--- config.mk ---
export PLATFORM = ihp-sg13g2
export DESIGN_NAME = mp_add_sequencer
export DESIGN_NICKNAME = d
export VERILOG_FILES = /design/src/rtl/mp_add_sequencer.sv
export SDC_FILE = /design/constraint.sdc
export NUM_CORES = 2
export LEC_CHECK = 0
export BUFFER_PORTS_ARGS = -buffer_cell sg13g2_buf_2
export CAP_MARGIN = 0
export CORE_MARGIN = 20
export CORE_UTILIZATION = 45
export CTS_CLUSTER_DIAMETER = 200
export DETAILED_ROUTE_END_ITERATION = 16
export PLACE_DENSITY = 0.73
export RECOVER_POWER = 50
export SETUP_SLACK_MARGIN = 0.3
export SYNTH_ARGS = -nofsm -noshare
export SYNTH_HDL_FRONTEND = slang
export SYNTH_SLANG_ARGS = --single-unit
--- constraint.sdc ---
create_clock -name clock -period 1.2 [get_ports clock]
set_input_delay 0.3 -clock clock [delete_from_list [all_inputs] [get_ports clock]]
set_output_delay 0.3 -clock clock [all_outputs]
set_load 0.05 [all_outputs]
--- src/rtl/mp_add_sequencer.sv ---
// rtl/mp_add_sequencer.sv - multi-precision add sequenced through one registered W-bit adder slice per cycle.
// Optional subtract mode (req_sub port) when MP_ADD_SUB_EN is defined.
module mp_add_sequencer #(
  parameter int W     = 64,
  parameter int WORDS = 4
) (
  input  logic               clock,
  input  logic               reset,
  input  logic               req_valid,
  output logic               req_ready,
  input  logic [W*WORDS-1:0] req_a,
  input  logic [W*WORDS-1:0] req_b,
  input  logic               req_cin,
`ifdef MP_ADD_SUB_EN
  input  logic               req_sub,
`endif
  output logic               rsp_valid,
  input  logic               rsp_ready,
  output logic [W*WORDS-1:0] rsp_sum,
  output logic               rsp_cout,
  output logic [W-1:0]       add_a,
  output logic [W-1:0]       add_b,
  output logic               add_cin,
  input  logic [W-1:0]       add_s,
  input  logic               add_cout
);

  localparam int IW = (WORDS > 1) ? $clog2(WORDS) : 1;
  localparam logic [IW-1:0] IDX_LAST = IW'(WORDS - 1);

  localparam logic [1:0] S_IDLE  = 2'd0;
  localparam logic [1:0] S_RUN   = 2'd1;
  localparam logic [1:0] S_DRAIN = 2'd2;
  localparam logic [1:0] S_DONE  = 2'd3;

  logic [1:0]         state_q, state_d;
  logic [IW-1:0]      idx_q, idx_d;
  logic [W*WORDS-1:0] opa_q, opa_d;
  logic [W*WORDS-1:0] opb_q, opb_d;
  logic               cin_q, cin_d;
  logic [W*WORDS-1:0] sum_q, sum_d;
  logic               cout_q, cout_d;

  always_comb begin
    state_d = state_q;
    idx_d   = idx_q;
    opa_d   = opa_q;
    opb_d   = opb_q;
    cin_d   = cin_q;
    sum_d   = sum_q;
    cout_d  = cout_q;
    case (state_q)
      S_IDLE: begin
        if (req_valid) begin
          opa_d = req_a;
`ifdef MP_ADD_SUB_EN
          opb_d = req_sub ? ~req_b : req_b;
          cin_d = req_sub | req_cin;
`else
          opb_d = req_b;
          cin_d = req_cin;
`endif
          idx_d   = '0;
          sum_d   = '0;
          cout_d  = 1'b0;
          state_d = S_RUN;
        end
      end
      S_RUN: begin
        // The adder output seen now belongs to the slice issued one cycle earlier.
        for (int i = 1; i < WORDS; i++) begin
          if (int'(idx_q) == i) sum_d[(i-1)*W +: W] = add_s;
        end
        idx_d = idx_q + 1'b1;
        if (idx_q == IDX_LAST) begin
          idx_d   = '0;
          state_d = S_DRAIN;
        end
      end
      S_DRAIN: begin
        sum_d[(WORDS-1)*W +: W] = add_s;
        cout_d  = add_cout;
        state_d = S_DONE;
      end
      S_DONE: begin
        if (rsp_ready) state_d = S_IDLE;
      end
      default: state_d = S_IDLE;
    endcase
  end

  always_comb begin
    add_a   = '0;
    add_b   = '0;
    add_cin = 1'b0;
    if (state_q == S_RUN) begin
      for (int i = 0; i < WORDS; i++) begin
        if (int'(idx_q) == i) begin
          add_a = opa_q[i*W +: W];
          add_b = opb_q[i*W +: W];
        end
      end
      // Slice 0 takes the latched carry so stale adder state never leaks in.
      add_cin = (idx_q == '0) ? cin_q : add_cout;
    end
  end

  always_ff @(posedge clock or negedge reset) begin
    if (!reset) begin
      state_q <= S_IDLE;
      idx_q   <= '0;
      opa_q   <= '0;
      opb_q   <= '0;
      cin_q   <= 1'b0;
      sum_q   <= '0;
      cout_q  <= 1'b0;
    end else begin
      state_q <= state_d;
      idx_q   <= idx_d;
      opa_q   <= opa_d;
      opb_q   <= opb_d;
      cin_q   <= cin_d;
      sum_q   <= sum_d;
      cout_q  <= cout_d;
    end
  end

  assign req_ready = (state_q == S_IDLE);
  assign rsp_valid = (state_q == S_DONE);
  assign rsp_sum   = sum_q;
  assign rsp_cout  = cout_q;

endmodule

Yosys cells after proc, flatten, opt, wreduce, memory -nomap -nowiden. Index checks and enable logic that the tools add are counted. Widths: inputs -> output; s select.

Add/subtract/negate cells: 1. Equality and inequality tests: 13. Muxes and demuxes: 27. Reduce and logical (&&, ||, !) cells: 12.

Operators with widths (count): $mux 64 (13); $pmux 192 s2 (1); $mux 256 (1); $pmux 64 s2 (1); $reduce_and 3->1 (4); $eq 2x2->1 const B (5); $mux 2 (5); $ne 2x2->1 const B (4); $pmux 2 s4 (1); $logic_not 2->1 (3); $reduce_and 2->1 (3); $eq 2x1->1 const B (2); $ne 2x1->1 const B (2); $pmux 2 s2 (1); $reduce_bool 2->1 (2); $mux 1 (3); $add 2x1->2 const B (1); $pmux 1 s2 (1).

Register bits after elaboration: 774. Bits of input ports: 582. Output and inout port bits: 388. Logic and storage cells: 63.

Longest topological paths before layout.
Word-level depth: 6. Gate-level depth with buffers: 9. Gate-level depth less buffers: 3.

Least setup slack after synthesis. Ideal clock, no wire load.

Path kind: register to output. From: reg idx_q[0]. To: out add_a[10]. Data arrival time: 990 ps. Required time: 900 ps. Setup slack: -90 ps. Stages on the path, launching flop included: 7. Buffers on the path: 4. Path through: dfrbpq_1 > buf_4 > buf_8 > buf_8 > buf_4 > mux4_1 > and2_1.

Longest elaborated chain between the ends: 6. Elaborated cells on any way between the ends: 9. Classes of those cells: eq/ne: 3; mux: 5; reduce/logical: 1.

RTL lines: start: declaration (RTL line 37) `logic [IW-1:0] idx_q, idx_d;`; start signal: assignment (RTL line 119) `idx_q <= idx_d;`; $logic_not 2->1 (RTL line 98) `if (int'(idx_q) == i) begin`; $mux 64 (3 in series) (RTL line 98); $mux 64 (*) (RTL line 98); $mux 64 (*) (RTL line 96) `if (state_q == S_RUN) begin`; end: declaration (RTL line 21) `output logic [W-1:0] add_a,`.

Mark *: on every way between the ends. The rest lies on a longest branch, timed or not.

Worst setup path in the final report.
From: reg idx_q[0]. To: out add_b[16].

Longest elaborated chain between the ends: 6. Elaborated cells on any way between the ends: 9. Classes of those cells: eq/ne: 3; mux: 5; reduce/logical: 1.

RTL lines: $logic_not 2->1 (RTL line 98); $mux 64 (3 in series) (RTL line 98); $mux 64 (*) (RTL line 98); $mux 64 (*) (RTL line 96); end: declaration (RTL line 22) `output logic [W-1:0] add_b,`.

Marks and branches as above.

==> reports/qor.yml <==
timing:
  finClkSkew_ns: 0.00807
  drv_fanout: 1
  worst_pin_slew_ns: 0.301
  finalCritPeriodShare_pct: 137
  rsz0062_at_grt: "yes"
  finalSetupViolCount: 345
  fmax_mhz: 609
  finalWorstSetupSlack_ns: -0.443
  relSlewSlack_pct: 88.0
  finalHoldViolations: 0
  slew_viol_final: 0
  fin_crit_ns: 1.64
floorplan:
  core_um2: 141000
  nWellTaps: 0
  die_area_um2: 175000
  ios: 970
  start_util_pct: 45.5
  die_h_um: 418
  rows: 99
  die_width_um: 418
cts:
  numCtsBuffers: 114
  cts_root_buf: "buf_16"
  postCtsHoldBufs: 0
  clk_path_buf_depth: 3
  tritoncts: "done"
  cts.sinks: 774
  clk_pin_slew_ns: 0.03
  htree_levels: 4
  clock_latency_ns: 0.35
yosys:
  synthTopCellsByCount: "dfrbpq_1 (774), mux2_1 (514), a21o_1 (257)"
  ys_ff_latch: 774
  yosysSeqAreaShare_pct: 59.0
  yosys-top-cells-area: "dfrbpq_1 (59%), mux2_1 (14%), mux4_1 (7.6%)"
  yosys.area.top_type: "dfrbpq_1"
  ys.flop_type: "dfrbpq_1"
  synth_top_area_share_pct: 59.0
  syn_area_um2: 64300
  synthCells: 2356
  synth.most_common_cell: "dfrbpq_1"
  synth_nets: 2938
  ys_types: 21
  synth_area_per_cell_um2: 27.3
  yosys_warnings: 1
place:
  port-buffer-count: 969
  place_inst: 3666
  pre_cts_ws_ns: -0.482
  place_hpwl_um: 139000
  gp_congestion: 0.671
worst_setup_path:
  critPathArrivalTime_ns: 1.34
  timing.rr.end: "state_q[1]$_DFFE_PN0P_"
  regToRegSetupSlack_ns: -0.22
  ff2ff_path_depth: 16
  end_kind: "output pin"
  r2r-start: "state_q[1]$_DFFE_PN0P_"
  worst_ep_required_time_ns: 0.90
  start_kind: "flip-flop"
  critPathMaxFanout: 7
  worstSetupPathType: "flip-flop to output pin"
finish:
  fill_cells: 6115
  finalNonFillerCells: 3860
  drive_gt1_share_pct: 41.2
  areaGrowthSynthToFinish_pct: 37.4
  layout.nets: 4427
global_routing:
  grt_start_max_net_pins: 17
  track_usage_pct: 12.3
  grt_pass1_wl_um: 240000
  overflow: 0
  grt_pass1_vias: 27285
  antenna_found_initial: 1
min_path:
  holdPathEnd: "opb_q[113]$_DFFE_PN0P_"
  min_path_cells: 2
  hp-start: "req_b[113]"
  hold_path_class: "input port to flip-flop"
power_and_ir_drop:
  power_leakage_nw: 4340
  finalPower_w: 0.132
  peakVddDrop_mv: 24.5
  p_per_area_nw_per_um2: 1490
route:
  drt_pass1_iterations: 5
  finalWirelength_um: 175000
  route.detailed.drc: 0
  drt-initial-drc-count: 1578
  antenna_left: 0
  wire_per_inst_um: 45.5
  vias: 25531
  via_per_inst: 6.61
flow_run:
  cap_viol_max_count: 0
run_status:
  violations: "fanout limit, setup timing"
  outcome: "finished, violations left"
[stage by stage]
stage	instance area [um2]	TNS (ns)	util, %	hold slack (ns)
2_1_floorplan	65100	0	-	0.298
3_3_place_gp	77300	-109.18	54.6	0.298
3_5_place_dp	77300	-124.14	54.7	0.301
4_1_cts	86400	-70.47	61.1	0.0249
5_1_grt	88400	-101.33	62.5	0.0129
6_report	88400	-66.65	62.5	0.134
[flip-flops by register name, summed over array words and instances (netlist names)]
| signal | cells |
|---|---|
| state_q | 2 |
| opa_q | 256 |
| idx_q | 2 |
| rsp_cout | 1 |
| cin_q | 1 |
| rsp_sum | 256 |
| opb_q | 256 |
[worst max path at each step]
| stage | from | to | depth (start not counted) |
|---|---|---|---|
| global placement | req_valid | opb_q[237]$_DFFE_PN0P_ | 7 |
| floorplan | state_q[0]$_DFFE_PN0P_ | add_a[13] | 7 |
| global route | idx_q[0]$_DFFE_PN0P_ | add_b[16] | 7 |
| detailed placement | idx_q[1]$_DFFE_PN0P_ | add_b[25] | 7 |
| CTS | idx_q[0]$_DFFE_PN0P_ | add_b[45] | 7 |
| finish | idx_q[0]$_DFFE_PN0P_ | add_b[16] | 7 |
[routing by layer]
metal   up-vias  global-route usage, %  wire length, um
Metal1    12352                      -                -
Metal4       14                  0.699             6900
Metal5        -                      0              116
Metal2    12491                   29.0            89100
Metal3      674                   20.4            79300
[cells in the final DEF, fill, tap and decap left out, drive strengths merged]
cell | netlist | routed
nand3 | 1 | 1
buf | 205 | 1707
a21o | 257 | 257
and2 | 195 | 195
nor2b | 5 | 5
a21oi | 2 | 2
a22oi | 3 | 3
nor2 | 5 | 5
and3 | 128 | 128
mux2 | 514 | 514
o21ai | 7 | 7
inv | 66 | 67
mux4 | 128 | 128
nand2 | 2 | 2
antennanp | 0 | 1
dfrbpq | 774 | 774
a221oi | 64 | 64
[critical path: stages (launching register included)]
cell,delay (ns)
dfrbpq_2,0.21
buf_16,0.10
buf_1,0.09
buf_8,0.07
buf_8,0.06
mux4_1,0.22
and2_2,0.12
buf_8,0.10
[where the power goes]
| part | internal (W) | switching, W |
|---|---|---|
| registers | 0.0507 | 0.00426 |
| clock network | 0.0156 | 0.00793 |
| logic | 0.0297 | 0.0236 |
[what timing repair did]
| item | in CTS | in global routing |
|---|---|---|
| setup buffers | 27 | 36 |
| gates resized for setup | 380 | 175 |
| setup endpoints to repair | 1162 | 1161 |
| pin swaps | 39 | 117 |
[cell type report]
cell class                      count  area, um2  area share, %
Sequential cell                   774      37900           42.9
Clock buffer                      129       5850           6.62
Timing Repair Buffer             1578      21900           24.8
Multi-Input combinational cell   1311      22300           25.2
Inverter                           66        372          0.421
Clock inverter                      1       7.26        0.00821
Antenna cell                        1       5.44        0.00616
[kinds of logic (layout without fill, tap and decap cells)]
logic type,Yosys count,count (layout),synth area share [%]
DFF,774,774,59.0
and+or+nand+nor,336,336,5.45
muxes,642,642,22.1
other,0,1,0
buffers and inverters,271,1774,6.82
AOI/OAI and AO/OA,333,333,6.70
No activity file was read; power rests on OpenSTA's default activity.
